$ cat src/rtl/sm_accum_pkg.sv
// Shared types and saturation limits for the sign-magnitude accumulator.
package sm_accum_pkg;

   typedef enum logic [1:0] {
      IDLE  = 2'd0,
      ACCUM = 2'd1,
      DONE  = 2'd2
   } state_t;

   // Saturation bounds of a w-bit two's-complement accumulator.
   function automatic int acc_max(input int w);
      return (1 << (w - 1)) - 1;
   endfunction

   function automatic int acc_min(input int w);
      return -(1 << (w - 1));
   endfunction

   localparam int ACC_W_DEF = 12;
   localparam int ACC_MAX   = acc_max(ACC_W_DEF);
   localparam int ACC_MIN   = acc_min(ACC_W_DEF);

endpackage

$ cat src/rtl/sm_accum_if.sv
// Batch control, product beat stream and result signals of sm_accum.
interface sm_accum_if #(
   parameter int COUNT_W = 4,
   parameter int ACC_W   = 12
);
   logic                      start;
   logic [COUNT_W-1:0]        len;
   logic                      in_valid;
   logic                      in_ready;
   logic [7:0]                in_mag;
   logic                      in_sign;
   logic signed [ACC_W-1:0]   acc_out;
   logic                      ovf;
   logic                      busy;
   logic                      done;

   modport master (
      output start, len, in_valid, in_mag, in_sign,
      input  in_ready, acc_out, ovf, busy, done
   );

   modport slave (
      input  start, len, in_valid, in_mag, in_sign,
      output in_ready, acc_out, ovf, busy, done
   );
endinterface

$ cat src/rtl/sm_to_tc.sv
// Sign-magnitude product to signed two's-complement; negative zero maps to 0.
module sm_to_tc #(
   parameter int OUT_W = 13
) (
   input  logic                    i_sign,
   input  logic [7:0]              i_mag,
   output logic signed [OUT_W-1:0] o_val
);

   logic signed [OUT_W-1:0] w_mag_ext;

   assign w_mag_ext = signed'({{(OUT_W - 8){1'b0}}, i_mag});
   // Negate only a nonzero magnitude so a -0 beat contributes nothing.
   assign o_val = (i_sign && (i_mag != 8'd0)) ? -w_mag_ext : w_mag_ext;

endmodule

$ cat src/rtl/sm_accum.sv
// Batch accumulator of signed products with saturation and sticky overflow.
module sm_accum
   import sm_accum_pkg::*;
#(
   parameter int COUNT_W = 4,
   parameter int ACC_W   = 12
) (
   input  logic     clk,
   input  logic     rst_n,
   sm_accum_if.slave bus
);

   // One extra bit of headroom lets a single beat's overshoot be detected.
   localparam int SUM_W = ACC_W + 1;
   localparam logic signed [SUM_W-1:0] L_MAX = SUM_W'(acc_max(ACC_W));
   localparam logic signed [SUM_W-1:0] L_MIN = SUM_W'(acc_min(ACC_W));

   state_t                   r_state;
   logic signed [ACC_W-1:0]  r_acc;
   logic                     r_ovf;
   logic [COUNT_W-1:0]       r_cnt;
   logic                     r_done;
   logic                     r_busy;

   logic signed [SUM_W-1:0]  w_beat;
   logic signed [SUM_W-1:0]  w_sum;
   logic                     w_hi;
   logic                     w_lo;
   logic                     w_accept;

   sm_to_tc #(.OUT_W(SUM_W)) u_to_tc (
      .i_sign (bus.in_sign),
      .i_mag  (bus.in_mag),
      .o_val  (w_beat)
   );

   assign w_sum    = $signed({r_acc[ACC_W-1], r_acc}) + w_beat;
   assign w_hi     = (w_sum > L_MAX);
   assign w_lo     = (w_sum < L_MIN);
   assign w_accept = bus.in_valid && (r_state == ACCUM);

   assign bus.in_ready = (r_state == ACCUM);
   assign bus.acc_out  = r_acc;
   assign bus.ovf      = r_ovf;
   assign bus.busy     = r_busy;
   assign bus.done     = r_done;

   // Batch FSM with saturating accumulator, beat counter and registered flags.
   always_ff @(posedge clk or negedge rst_n) begin
      if (!rst_n) begin
         r_state <= IDLE;
         r_acc   <= '0;
         r_ovf   <= 1'b0;
         r_cnt   <= '0;
         r_done  <= 1'b0;
         r_busy  <= 1'b0;
      end else begin
         case (r_state)
            IDLE: begin
               r_done <= 1'b0;
               if (bus.start) begin
                  r_acc  <= '0;
                  r_ovf  <= 1'b0;
                  r_busy <= 1'b1;
                  if (bus.len != '0) begin
                     r_cnt   <= bus.len;
                     r_state <= ACCUM;
                  end else begin
                     r_done  <= 1'b1;
                     r_state <= DONE;
                  end
               end
            end
            ACCUM: begin
               if (w_accept) begin
                  if (w_hi) begin
                     r_acc <= L_MAX[ACC_W-1:0];
                     r_ovf <= 1'b1;
                  end else if (w_lo) begin
                     r_acc <= L_MIN[ACC_W-1:0];
                     r_ovf <= 1'b1;
                  end else begin
                     r_acc <= w_sum[ACC_W-1:0];
                  end
                  r_cnt <= r_cnt - COUNT_W'(1);
                  if (r_cnt == COUNT_W'(1)) begin
                     r_done  <= 1'b1;
                     r_state <= DONE;
                  end
               end
            end
            DONE: begin
               r_done  <= 1'b0;
               r_busy  <= 1'b0;
               r_state <= IDLE;
            end
            default: begin
               r_done  <= 1'b0;
               r_busy  <= 1'b0;
               r_state <= IDLE;
            end
         endcase
      end
   end

endmodule

$ cat src/flat_wrapper.sv
// flat-port wrapper written by rule: the top's interface ports become plain ports
module sm_accum_flat import sm_accum_pkg::*;
#(
   parameter int COUNT_W = 4,
   parameter int ACC_W   = 12
)
  (clk, rst_n, bus_start, bus_len, bus_in_valid, bus_in_mag, bus_in_sign, bus_in_ready, bus_acc_out, bus_ovf, bus_busy, bus_done);
  sm_accum_if #(.COUNT_W(COUNT_W), .ACC_W(ACC_W)) bus_i ();
  input  logic clk;
  input  logic rst_n;
  input wire logic [$bits(bus_i.start)-1:0] bus_start;
  input wire logic [$bits(bus_i.len)-1:0] bus_len;
  input wire logic [$bits(bus_i.in_valid)-1:0] bus_in_valid;
  input wire logic [$bits(bus_i.in_mag)-1:0] bus_in_mag;
  input wire logic [$bits(bus_i.in_sign)-1:0] bus_in_sign;
  output wire logic [$bits(bus_i.in_ready)-1:0] bus_in_ready;
  output wire logic [$bits(bus_i.acc_out)-1:0] bus_acc_out;
  output wire logic [$bits(bus_i.ovf)-1:0] bus_ovf;
  output wire logic [$bits(bus_i.busy)-1:0] bus_busy;
  output wire logic [$bits(bus_i.done)-1:0] bus_done;
  assign bus_i.start = bus_start;
  assign bus_i.len = bus_len;
  assign bus_i.in_valid = bus_in_valid;
  assign bus_i.in_mag = bus_in_mag;
  assign bus_i.in_sign = bus_in_sign;
  assign bus_in_ready = bus_i.in_ready;
  assign bus_acc_out = bus_i.acc_out;
  assign bus_ovf = bus_i.ovf;
  assign bus_busy = bus_i.busy;
  assign bus_done = bus_i.done;
  sm_accum #(.COUNT_W(COUNT_W), .ACC_W(ACC_W)) u_core (.clk(clk), .rst_n(rst_n), .bus(bus_i));
endmodule
$ cat config.mk
export PLATFORM = asap7
export DESIGN_NAME = sm_accum_flat
export DESIGN_NICKNAME = d
export VERILOG_FILES = /design/src/rtl/sm_accum_pkg.sv /design/src/rtl/sm_accum_if.sv /design/src/rtl/sm_to_tc.sv /design/src/rtl/sm_accum.sv /design/src/flat_wrapper.sv
export SDC_FILE = /design/constraint.sdc
export NUM_CORES = 1
export LEC_CHECK = 0
export BUFFER_PORTS_ARGS = -buffer_cell BUFx3_ASAP7_75t_R
export CAP_MARGIN = 5
export CELL_PAD_IN_SITES_DETAIL_PLACEMENT = 0
export CELL_PAD_IN_SITES_GLOBAL_PLACEMENT = 2
export CORE_ASPECT_RATIO = 1.5
export CORE_UTILIZATION = 25
export CORNER = BC
export CTS_BUF_LIST = BUFx16f_ASAP7_75t_R
export CTS_CLUSTER_DIAMETER = 15
export DETAILED_ROUTE_END_ITERATION = 10
export GPL_TIMING_DRIVEN = 0
export PLACE_DENSITY = 0.69
export SYNTH_ARGS = -nofsm -noshare
export SYNTH_HDL_FRONTEND = slang
export SYNTH_SLANG_ARGS = --single-unit
export TNS_END_PERCENT = 20
$ cat constraint.sdc
# times in ps, capacitances in fF
create_clock -name clk -period 986 [get_ports clk]
set_input_delay 98.6 -clock clk [delete_from_list [all_inputs] [get_ports clk]]
set_output_delay 98.6 -clock clk [all_outputs]
set_load 1 [all_outputs]
# --- Word level (Yosys, flattened, before mapping) ---
# Index checks and enable logic that the tools add are counted.
op_classes:
  eq_ne: 7
  reduce_logical: 12
  n_mux: 27
  n_lt_le_gt_ge: 2
  add_sub_neg: 3
  bitwise: 1
op_table:
  columns: ["operator", "n"]
  rows:
  - ["$mux 12", 4]
  - ["$pmux 12 s2", 1]
  - ["$add 12x13->13", 1]
  - ["$gt 13x12->1 const B", 1]
  - ["$lt 13x12->1 const B", 1]
  - ["$mux 13", 1]
  - ["$neg 8->13", 1]
  - ["$mux 4", 3]
  - ["$mux 1", 9]
  - ["$mux 2", 4]
  - ["$pmux 4 s2", 1]
  - ["$reduce_and 4->1", 2]
  - ["$reduce_bool 8->1", 1]
  - ["$ne 2x1->1 const B", 3]
  - ["$pmux 1 s2", 3]
  - ["$reduce_and 3->1", 2]
  - ["$eq 4x1->1 const B", 1]
  - ["$pmux 2 s2", 1]
  - ["$reduce_and 2->1", 2]
  - ["$reduce_bool 4->1", 1]
  - ["$sub 4x1->4 const B", 1]
  - ["$ne 3x1->1 const B", 1]
  - ["$eq 2x1->1 const B", 1]
  - ["$logic_and 1x1->1", 2]
  - ["4 further kinds", 4]
word_totals:
  regBits: 21

# --- Logic depth before layout (Yosys ltp) ---
# Gate-level depths: netlist (run 1).
depth:
  word_depth: 9
  depth_mapped: 17
  mapped_depth_nobuf: 15

# --- Modules after synthesis ---
# Synthesis (run 1) repeated with hierarchy kept, for this count alone.
unflattened:
  cells_unflattened: 232
  area_unflattened_um2: 31.143
by_module_without_submodules:
  columns: ["module", "area_each_um2", "seq_area_each_um2", "instances", "cells_each"]
  rows:
  - ["sm_accum", 28.300, 7.961, 1, 206]
  - ["sm_to_tc", 2.843, 0.000, 1, 26]

# --- Least setup slack after synthesis (run 1) ---
# OpenSTA, ideal clock, no wires.
synth_path:
  path_type: "input-to-reg"
  from: "input port bus_in_mag[2]"
  to: "register u_core.r_acc[9], in the netlist u_core.bus.acc_out[9]"
  setup_ps: 5.9
  slack_ps: 483.6
  required_ps: 980.1
  arrival_time_ps: 496.5
  stages: 17
  n_path_buf: 2
  path_cell_list: "BUFx6f OR5x1 OA21x2 XNOR2x1 AO222x2 OA31x2 AND4x2 OA21x2 OA21x2 AO21x1 FAx1 NAND2x1 AO21x1 BUFx2 NAND2x1 AO21x1 OA211x2"
synth_between:
  elab_chain_len: 9
synth_lines:
  columns: ["element", "line_no", "rtl"]
  rows:
  - ["start: declaration", "flat_wrapper.sv:14", "input wire logic [$bits(bus_i.in_mag)-1:0] bus_in_mag;"]
  - ["parallel branches: the longest is 2 deep, another holds $neg 8->13", null, null]
  - ["$mux 13 *", "sm_to_tc.sv:14", "assign o_val = (i_sign && (i_mag != 8'd0)) ? -w_mag_ext : w_mag_ext;"]
  - ["$add 12x13->13 *", "sm_accum.sv:37", "assign w_sum = $signed({r_acc[ACC_W-1], r_acc}) + w_beat;"]
  - ["$lt 13x12->1", "sm_accum.sv:39", "assign w_lo = (w_sum < L_MIN);"]
  - ["$mux 12", "sm_accum.sv:79", "end else if (w_lo) begin"]
  - ["$mux 12 *", "sm_accum.sv:76", "if (w_hi) begin"]
  - ["$mux 12 *", "sm_accum.sv:75", "if (w_accept) begin"]
  - ["$pmux 12 s2 *", "sm_accum.sv:58", "case (r_state)"]
  - ["end signal: assignment", "sm_accum.sv:77", "r_acc <= L_MAX[ACC_W-1:0];"]
  - ["end signal: assignment", "sm_accum.sv:80", "r_acc <= L_MIN[ACC_W-1:0];"]
  - ["end signal: assignment", "sm_accum.sv:83", "r_acc <= w_sum[ACC_W-1:0];"]
  - ["end: declaration", "sm_accum.sv:19", "logic signed [ACC_W-1:0] r_acc;"]
# Mark *: on every way between the ends. The select of a mux whose other input is x is not followed.
# A chain may end at the register's enable or synchronous reset.

# --- Final worst setup path (run 1) ---
layout_path:
  from: "input port bus_in_mag[1]"
  to: "register u_core.r_acc[9], in the netlist u_core.bus.acc_out[9]"
# Same word-level chain as after synthesis.

==> results.yml, run 1 <==
run_status:
  outcome: "complete, no violations"
global_route:
  track_usage_pct: 4.854
  gr-total-overflow: 0
  grt_pass1_vias: 2143
  grt_pass1_wl_mm: 1.019
  grt_max_degree: 22
power:
  vdd_ir_drop_max_v: 0.001566
  leakagePower_nw: 18.78
  power.density_nw_per_um2: 9495
  power_mw: 0.3428
clock_network:
  clock_latency_ps: 29
  numCtsBuffers: 3
  tritoncts: "done"
  ctsRootBufferMaster: "BUFx16f"
  clockBufferDepth: 2
  path_clk_slew_ps: 9
  htree_levels: 1
  cts_resized: 0
  post-cts-setup-buffers: 0
  clock_sinks: 21
  cts-hold-fix-buffers: 0
yosys:
  synth_comb_area_leader: "compound AO/OA/AOI/OAI gates"
  synth_area_leaders: "DFFASRHQNx1 (28%), XNOR2x2 (8.9%), AO21x1 (7.3%)"
  async_flop_share_pct: 100.0
  synth_top_area_share_pct: 27.69
  synthFlopType: "DFFASRHQNx1"
  synth.ff_latch_count: 21
  synth_compound_gate_area_share_pct: 34.03
  synth_most_common_cell: "INVx1"
  yosysWarnings: 1
  synth_area_um2: 28.75
  synth-simple-area-share_pct: 16.43
  synthAdderAreaFrac_pct: 3.245
  avgSynthCellArea_um2: 0.1301
  synth_seq_area_share_pct: 27.69
  synth_cell_type_count: 37
  netlist_top_cells_count: "INVx1 (28), AO21x1 (24), DFFASRHQNx1 (21)"
  synth_top_cell_by_area: "DFFASRHQNx1"
  synth_xor_area_share_pct: 10.65
  synth_cells: 221
hold_path:
  min_from: "u_core.bus.acc_out[11]$_DFFE_PN0P_"
  hold_class: "flop to flop"
critical_path:
  startpoint: "bus_in_mag[1]"
  rrSetupSlack_ps: 550
  required_ps: 1010
  cp.arrival_ps: 530
  regToRegStartpoint: "u_core.bus.acc_out[2]$_DFFE_PN0P_"
  path_class: "input pin to flop"
  r2r_end: "u_core.bus.acc_out[9]$_DFFE_PN0P_"
  critical_path.max_fanout: 10
  r2r_cells: 17
  cp-endpoint: "u_core.bus.acc_out[9]$_DFFE_PN0P_"
  critPathLaunchType: "input pin"
  endpoint_kind: "flop"
placement:
  numPortBuffers: 30
  hpwl_um: 481.2
  gp_congestion: 0.5103
  dp_cells: 367
routing:
  vias: 2195
  post_drt_wl_per_cell_um: 1.663
  drtAntennaViolNets: 0
  drcViolationCount: 0
  first_pass_iters: 3
  routed_wirelength_um: 617
  drtIter0Drc: 64
  via_per_inst: 5.916
final_layout:
  fin_nets: 295
  area_delta_synth_final_pct: 25.56
  fin_util_pct: 32.04
  layout-drive-gt1-share_pct: 37.82
  antenna_cells: 0
  fin_cells: 371
timing:
  max_freq_ghz: 1.975
  worstMarginPinSlew_ps: 87.02
  report.final.slew_viol_count: 0
  holdWs_ps: 38.48
  finalSetupViolations: 0
  relSlewSlack_pct: 72.81
  fin_worst_skew_ps: 1.620
  hold_violations: 0
  tns_ps: 0
  final.period_utilization_pct: 51.35
  rsz0062_at_grt: "false"
  finalCriticalPeriod_ps: 506.3
floorplan:
  die_h_um: 15.13
  rows: 48
  die_x_um: 10.76
  coreArea_um2: 112.7
  start_util_pct: 25.52
  dieArea_um2: 162.8
  num_io_pins: 33
flow_run:
  cap_violations: 0
==> per-stage QoR <==
step | cell area (um2) | setup WS (ps)
floorplan | 29.63 | 483.6
global placement | 35.05 | 448.9
CTS | 36.10 | 477.6
finish | 36.10 | 479.7
detailed placement | 35.05 | 449.5
global route | 36.10 | 462.2
==> registers in the layout (all words and copies together) (netlist names) <==
signal,cells
u_core.bus.acc_out,12
u_core.r_cnt,4
u_core.r_state,2
u_core.bus.busy,1
u_core.bus.done,1
u_core.bus.ovf,1
==> worst min-delay path by stage <==
| stage | end | slack, ps | depth (start not counted) |
|---|---|---|---|
| floorplan | u_core.bus.acc_out[11]$_DFFE_PN0P_ | 37 | 1 |
| global placement | u_core.bus.acc_out[11]$_DFFE_PN0P_ | 38 | 1 |
| detailed placement | u_core.bus.acc_out[11]$_DFFE_PN0P_ | 38 | 1 |
| CTS | u_core.bus.acc_out[11]$_DFFE_PN0P_ | 39 | 1 |
| global route | u_core.bus.acc_out[11]$_DFFE_PN0P_ | 39 | 1 |
| finish | u_core.bus.acc_out[11]$_DFFE_PN0P_ | 38 | 1 |
==> power breakdown <==
part | internal [mW] | switching [mW] | total, mW
sequential | 0.0555 | 0.0144 | 0.0699
combinational | 0.115 | 0.116 | 0.230
clock | 0.0284 | 0.0140 | 0.0424
==> layout make-up <==
class / count / area, um2
plain buffers: 13 / 1.021
clock buffers: 3 / 0.9623
clock inverters: 1 / 0.08748
fillers: 590 / 76.57
inverters: 28 / 1.225
multi-input cells: 158 / 18.50
flip-flops and latches: 21 / 7.961
well taps: 96 / 2.799
tie cells: 21 / 0.9185
repair buffers: 30 / 2.624
==> cells by family after synthesis <==
kind of cell | Yosys count
AND/OR/NAND/NOR | 50
other | 1
AO/OA/AOI/OAI | 83
adder cells (fa/ha/maj) | 6
buffers and inverters | 41
flip-flops | 21
XOR/XNOR | 19
==> critical path, cell delays in order <==
cell,delay (ps)
BUFx3,15
OR5x1,43
OA21x2,24
XNOR2x1,25
AO222x2,34
OA31x2,21
AND4x2,17
OA21x2,17
OA21x2,16
AO21x1,21
FAx1,77
NAND2x1,23
AO21x1,18
BUFx2,26
NAND2x1,8
AO21x1,16
OA211x2,25
==> routing by layer <==
metal	routed length [um]	share of wire [%]	global-route usage (%)
M7	0	0	0
M2	242	39	10.53
M6	0	0	0
M3	330	53	10.45
M4	30	4.9	1.148
M5	14	2.3	1.244
==> layout by cell type, fill, tap and decap left out, drive strengths merged <==
master and instances:
NAND2 11, AND2 7, OA211 3, AO221 2
AO21 24, AND4 3, OAI21 14, XNOR2 17
OAI22 1, AOI21 6, DFFASRHQN 21, XOR2 2
OA22 2, NOR2 2, NAND3 2, OR3 9
OR2 3, TIEHI 21, AOI22 8, BUF 46
OA31 3, NOR3 1, OR4 3, FA 2
OA33 1, AND3 8, AO22 3, OA21 13
OR5 1, OA221 1, MAJ 4, AOI211 1
AO222 1, INV 29
(Power assumes the default switching activity.)
==> inputs of run 2 (changes only) <==
--- a/config.mk
+++ b/config.mk
@@ -5,6 +5,7 @@
 export SDC_FILE = /design/constraint.sdc
 export NUM_CORES = 1
 export LEC_CHECK = 0
+export ABC_AREA = 1
 export BUFFER_PORTS_ARGS = -buffer_cell BUFx3_ASAP7_75t_R
 export CAP_MARGIN = 5
 export CELL_PAD_IN_SITES_DETAIL_PLACEMENT = 0
@@ -16,7 +17,7 @@
 export CTS_CLUSTER_DIAMETER = 15
 export DETAILED_ROUTE_END_ITERATION = 10
 export GPL_TIMING_DRIVEN = 0
-export PLACE_DENSITY = 0.69
+export PLACE_DENSITY = 0.7
 export SYNTH_ARGS = -nofsm -noshare
 export SYNTH_HDL_FRONTEND = slang
 export SYNTH_SLANG_ARGS = --single-unit
==> constraint.sdc (replaced) <==
# times in ps, capacitances in fF
create_clock -name clk -period 500 [get_ports clk]
set_input_delay 50 -clock clk [delete_from_list [all_inputs] [get_ports clk]]
set_output_delay 50 -clock clk [all_outputs]
set_load 1 [all_outputs]
==> run 2 against run 1 <==
Compared with the run above:
- clock power grew 93%
- design area rose by 1.9%
- non-clock buffer count fell by 9
- routed wire length is 7.3% lower
- final cell count increased by 7.8%
- critical endpoint is now u_core.bus.acc_out[4]$_DFFE_PN0P_
- highest routed layer unchanged
- worst hold slack got worse by 14 ps
- largest cell class unchanged
- combinational power increased by 91%
==> results.yml, run 2 <==
clock_network:
  numCtsBuffers: 3
  htree_levels: 1
  clock_latency_ps: 30
  ctsRootBufferMaster: "BUFx16f"
  post-cts-setup-buffers: 0
  clockBufferDepth: 2
  cts-hold-fix-buffers: 0
  cts_resized: 0
  clock_sinks: 21
  tritoncts: "done"
  path_clk_slew_ps: 8
yosys:
  synth_top_cell_by_area: "DFFASRHQNx1"
  async_flop_share_pct: 100.0
  synthFlopType: "DFFASRHQNx1"
  avgSynthCellArea_um2: 0.1179
  synth_top_area_share_pct: 27.11
  yosysWarnings: 1
  synth_cell_type_count: 33
  synth_most_common_cell: "INVx1"
  synth_area_um2: 29.36
  netlist_top_cells_count: "INVx1 (49), NOR2x1 (26), OAI21x1 (25)"
  synth_seq_area_share_pct: 27.11
  synth.ff_latch_count: 21
  synth_area_leaders: "DFFASRHQNx1 (27%), OAI21x1 (9.9%), NOR2x1 (7.7%)"
  synth_cells: 249
critical_path:
  rrSetupSlack_ps: 146
  path_cells: "BUFx3 -> NOR2x2 -> NAND2x2 -> OAI21x1 -> NAND2x1 -> OAI21x1 -> XOR2x2 -> NOR2x2 -> INVx2 -> OAI21x1 -> AOI21x1 -> OA21x2 -> FAx1 -> INVx1 -> AO21x1 -> BUFx2 -> INVx2 -> OAI21x1 -> AO21x1 -> AOI22x1"
  cp.arrival_ps: 402
  path_buf_inv: 5
  required_ps: 514
  critPathMaxStageDelay_ps: 36
  regToRegStartpoint: "u_core.bus.acc_out[0]$_DFFE_PN0P_"
  critPathLaunchType: "input pin"
  worst-path-stages: 20
  endpoint_kind: "flop"
  slowest_stage: "XOR2x2"
  critical_path.top_delay_family: "compound AO/OA/AOI/OAI gates"
  critical_path.max_fanout: 8
  r2r_cells: 17
  r2r_end: "u_core.bus.acc_out[4]$_DFFE_PN0P_"
  path_common_cell: "OAI21x1"
  path_class: "input pin to flop"
floorplan:
  die_x_um: 10.85
  die_h_um: 15.27
  start_util_pct: 25.74
  coreArea_um2: 114.1
  dieArea_um2: 165.7
  num_io_pins: 33
  rows: 48
power:
  leakagePower_nw: 18.58
  vdd_ir_drop_max_v: 0.003426
  power_mw: 0.6704
  power.density_nw_per_um2: 18230
placement:
  hpwl_um: 478.6
  place_area_um2: 35.75
  numPortBuffers: 31
  gp_congestion: 0.5016
  pre_cts_slack_ps: 81.91
flow_run:
  cap_violations: 0
final_layout:
  layout-drive-gt1-share_pct: 25.99
  final_common_cell: "INVx1"
  layout_common_cells: "INVx1 (49), BUFx3 (31), NOR2x1 (26)"
  design_area_um2: 36.77
  area_delta_synth_final_pct: 25.22
  n_fill_cell: 599
  fin_util_pct: 32.23
  multi_input_area_um2: 18.52
  largest_register_ffs: 12
  fin_nets: 324
  antenna_cells: 0
  layout.area.seq_um2: 7.961
routing:
  post_drt_wl_per_cell_um: 1.430
  drtAntennaViolNets: 0
  first_pass_iters: 2
  drtIter0Drc: 42
  drcViolationCount: 0
  vias: 2101
  routed_wirelength_um: 572
  via_per_inst: 5.253
global_route:
  busiest_layer: "M3"
  grt_pass1_wl_um: 970
  grt_max_degree: 22
  grt_util_m3_pct: 10.08
  track_usage_pct: 4.490
  use_m4_pct: 1.241
  gr-total-overflow: 0
  grt_pass1_vias: 2124
  grt_util_m2_pct: 8.733
timing:
  max_freq_ghz: 2.578
  tns_ps: 0
  final.period_utilization_pct: 77.57
  setup_ws_ps: 112.1
  relSlewSlack_pct: 79.21
  finalSetupViolations: 0
  report.final.slew_viol_count: 0
  rsz0062_at_grt: "false"
  finalCriticalPeriod_ps: 387.9
  hold_violations: 0
  fin_worst_skew_ps: 2.178
  worstMarginPinSlew_ps: 66.53
run_status:
  outcome: "complete, no violations"
hold_path:
  hold_class: "input pin to asynchronous set/reset pin"
run 2: changes by cell type after synthesis, moves of 8 or more:
cell     previous run  this run
NAND2x1            11        23
NOR2x1              2        26
XNOR2x2            16         3
AOI21x1             6        17
BUFx2              12         2
OAI21x1            14        25
OR3x1               9         1
OA21x2             13         5
INVx1              28        49
run 2: logic make-up (layout without fill, tap and decap cells):
logic type      count (synthesis)  in the layout  share of synthesized area, %
compound gates                 79             79                         30.59
simple gates                   77             77                         25.02
buf+inv                        58             93                         9.682
flops                          21             21                         27.11
xor+xnor                       11             11                         6.058
fa+ha+maj                       2              2                         1.390
other cells                     1             21                        0.1490
run 2: stage by stage:
| step | hold WS (ps) | cells |
|---|---|---|
| final | 24.47 | 400 |
| after global routing | 25.60 | 400 |
| after CTS | 24.48 | 400 |
| after detailed placement | 39.79 | 396 |
| after global placement | 39.81 | 396 |
| after floorplan | 33.10 | 269 |
run 2: layout make-up:
| cell class | count | area share (%) |
|---|---|---|
| buffer | 3 | 0.9516 |
| clock buffer | 3 | 2.617 |
| clock inverter | 1 | 0.1586 |
| inverter | 55 | 6.780 |
| multi-input combinational | 169 | 50.36 |
| sequential | 21 | 21.65 |
| tap | 96 | 7.613 |
| tie | 21 | 2.498 |
| timing repair buffer | 31 | 7.375 |
run 2: per-layer routing:
metal  routed length, um  share of wire [%]  vias up
M7                     0                  0        -
M6                     0                  0        0
M5                    21                3.7        0
M4                    30                5.2       18
M3                   306                 53       66
M2                   214                 37     1140
M1                     -                  -      877
run 2: worst max-delay path by stage:
stage / start / end / slack (ps)
after floorplan: bus_in_sign / u_core.bus.acc_out[0]$_DFFE_PN0P_ / 126
after global placement: bus_in_mag[0] / u_core.bus.acc_out[4]$_DFFE_PN0P_ / 84
after detailed placement: bus_in_mag[0] / u_core.bus.acc_out[4]$_DFFE_PN0P_ / 82
after CTS: bus_in_mag[0] / u_core.bus.acc_out[4]$_DFFE_PN0P_ / 111
after global routing: bus_in_mag[0] / u_core.bus.acc_out[4]$_DFFE_PN0P_ / 94
final: bus_in_mag[0] / u_core.bus.acc_out[4]$_DFFE_PN0P_ / 112
run 2: power by group:
group | leakage (nW) | switching [mW] | internal [mW]
Sequential | 2.46 | 0.0351 | 0.114
Clock | 1.01 | 0.0264 | 0.0554
Combinational | 15.1 | 0.249 | 0.190
Total | 18.6 | 0.310 | 0.360
==> inputs of run 3 (changes only) <==
==> constraint.sdc (replaced) <==
# times in ps, capacitances in fF
create_clock -name clk -period 360 [get_ports clk]
set_input_delay 36 -clock clk [delete_from_list [all_inputs] [get_ports clk]]
set_output_delay 36 -clock clk [all_outputs]
set_load 1 [all_outputs]
==> run 3 against run 2 <==
Compared with the run above:
- power up 43%
- sequential cell count unchanged
- final cell count increased by 1.5%
- critical path depth unchanged
- critical path type unchanged
- largest cell class unchanged
- largest power group unchanged
==> results.yml, run 3 (synthesis results as in run 2) <==
critical_path:
  path_buf_inv: 4
  required_ps: 374
  worst-path-stages: 20
  cp-endpoint: "u_core.bus.acc_out[4]$_DFFE_PN0P_"
  critPathLaunchType: "input pin"
  path_common_cell: "OAI21x1"
  slowest_stage: "FAx1"
  startpoint: "bus_in_mag[0]"
  critical_path.max_fanout: 7
  critical_path.top_delay_family: "compound AO/OA/AOI/OAI gates"
  cp.arrival_ps: 358
  path_class: "input pin to flop"
  path_cells: "BUFx3 -> NOR2x2 -> NAND2x2 -> OAI21x1 -> AND2x2 -> OAI21x1 -> NAND2x2 -> NOR2x1 -> AOI21x1 -> OAI21x1 -> AOI21x1 -> OA21x2 -> FAx1 -> INVx1 -> AO21x1 -> BUFx3 -> INVx4 -> OAI21x1 -> AO21x1 -> AOI22x1"
  r2r_end: "u_core.bus.acc_out[4]$_DFFE_PN0P_"
  critPathMaxStageDelay_ps: 36
  rrSetupSlack_ps: 19
  endpoint_kind: "flop"
  regToRegStartpoint: "u_core.bus.acc_out[0]$_DFFE_PN0P_"
  r2r_cells: 17
timing:
  rsz0062_at_grt: "false"
  finalCriticalPeriod_ps: 344.4
  tns_ps: 0
  finalSetupViolations: 0
  final.period_utilization_pct: 95.66
  relSlewSlack_pct: 79.19
  hold_violations: 0
  report.final.slew_viol_count: 0
  fin_worst_skew_ps: 2.173
  max_freq_ghz: 2.904
  worstMarginPinSlew_ps: 66.60
clock_network:
  numCtsBuffers: 3
  ctsRootBufferMaster: "BUFx16f"
  htree_levels: 1
  clock_sinks: 21
  clockBufferDepth: 2
  clock_latency_ps: 30
  tritoncts: "done"
  cts-hold-fix-buffers: 0
  path_clk_slew_ps: 8
routing:
  vias: 2140
  drtAntennaViolNets: 0
  post_drt_wl_per_cell_um: 1.414
  drcViolationCount: 0
  first_pass_iters: 3
  via_per_inst: 5.271
  drtIter0Drc: 37
  routed_wirelength_um: 574
final_layout:
  multi_input_area_um2: 18.57
  final_common_cell: "INVx1"
  design_area_um2: 37.47
  layout.area.seq_um2: 7.961
  antenna_cells: 0
  largest_register_ffs: 12
  layout_common_cells: "INVx1 (49), BUFx3 (37), NOR2x1 (26)"
  n_fill_cell: 603
  layout-drive-gt1-share_pct: 27.74
  area_delta_synth_final_pct: 27.61
  fin_nets: 330
power:
  swShare_pct: 45.65
  intPower_mw: 0.5219
  pwr-share-comb_pct: 66.6
  vdd_ir_drop_max_v: 0.004775
  leakagePower_nw: 19.16
  p_switching_mw: 0.4383
  seqPwrFrac_pct: 21.6
  power.density_nw_per_um2: 25620
  power_frac_clock_pct: 11.8
  power_mw: 0.9602
floorplan:
  die_x_um: 10.85
  coreArea_um2: 114.1
  die_h_um: 15.27
  dieArea_um2: 165.7
  start_util_pct: 25.74
  num_io_pins: 33
  rows: 48
run_status:
  outcome: "complete, no violations"
placement:
  hpwl_um: 478.6
  numPortBuffers: 31
  place_area_um2: 35.75
  gp_congestion: 0.5016
hold_path:
  hold_class: "input pin to asynchronous set/reset pin"
global_route:
  grt_pass1_vias: 2134
  track_usage_pct: 4.507
  grt_max_degree: 22
  grt_pass1_wl_um: 975
  gr-total-overflow: 0
flow_run:
  cap_violations: 0
## run 3: cell types whose count changed in the layout (fill, tap and decap cells not counted)
| cell | before | now |
|---|---|---|
| NAND2x2 | 3 | 4 |
| BUFx2 | 2 | 1 |
| BUFx3 | 31 | 37 |
| NAND2x1 | 23 | 22 |
| INVx2 | 7 | 5 |
| INVx4 | 0 | 1 |
| INVx3 | 0 | 1 |
| BUFx6f | 0 | 1 |
## run 3: worst min path at each step
stage / startpoint / to / slack, ps / depth (start not counted)
after CTS: rst_n / u_core.bus.acc_out[7]$_DFFE_PN0P_ / 10 / 1
after floorplan: rst_n / u_core.bus.acc_out[0]$_DFFE_PN0P_ / 19 / 0
after detailed placement: u_core.bus.ovf$_DFFE_PN0P_ / u_core.bus.ovf$_DFFE_PN0P_ / 40 / 1
final: rst_n / u_core.bus.acc_out[7]$_DFFE_PN0P_ / 11 / 1
after global routing: rst_n / u_core.bus.acc_out[7]$_DFFE_PN0P_ / 12 / 1
after global placement: u_core.bus.ovf$_DFFE_PN0P_ / u_core.bus.ovf$_DFFE_PN0P_ / 40 / 1
## run 3: per-layer routing
layer,vias up,global-route usage (%),wire length (um)
M5,0,1.604,21
M7,-,0,0
M6,0,0,0
M4,18,1.241,30
M2,1164,8.798,213
M3,70,10.09,308
M1,888,-,-
## run 3: final cells by class
| cell class | count | share of cell area, % |
|---|---|---|
| buffer | 3 | 0.9728 |
| clock buffer | 3 | 2.568 |
| clock inverter | 1 | 0.1556 |
| inverter | 55 | 6.770 |
| multi-input combinational | 169 | 49.57 |
| sequential | 21 | 21.25 |
| tap | 96 | 7.471 |
| tie | 21 | 2.451 |
| timing repair buffer | 37 | 8.794 |
## run 3: metrics by stage
step	util, %	setup WS, ps	cells	hold WS, ps
after floorplan	-	0.3749	269	19.10
after global placement	31.34	-41.95	396	39.81
after detailed placement	31.34	-44.09	396	39.79
after CTS	32.39	2.159	401	10.48
after global routing	32.85	0.04013	406	11.60
final	32.85	15.63	406	10.56
## run 3: worst register-to-register path, stage by stage, from the launching register on
cell and delay, ps:
DFFASRHQNx1 49, INVx1 16, AND3x1 22, OAI21x1 7
AO21x2 21, OAI21x1 15, AOI21x1 13, OAI21x1 19
AOI21x1 10, OA21x2 20, FAx1 36, INVx1 9
AO21x1 16, BUFx3 21, INVx4 15, OAI21x1 11
AO21x1 18, AOI22x1 11
## run 3: timing repair
item / in CTS / in global routing
pin swaps: 2 / 2
endpoints found under the setup margin: 7 / 4
resized for setup: 3 / 2
setup buffers: 1 / 5
## run 3: power by group through the flow
| stage | sequential, mW | combinational (mW) | clock [mW] |
|---|---|---|---|
| 6_report | 0.208 | 0.639 | 0.114 |
| 4_1_cts | 0.208 | 0.622 | 0.115 |
| 3_5_place_dp | 0.209 | 0.617 | 0 |
| 5_1_grt | 0.211 | 0.676 | 0.118 |
| 3_3_place_gp | 0.209 | 0.615 | 0 |
| 2_1_floorplan | 0.204 | 0.509 | 0 |
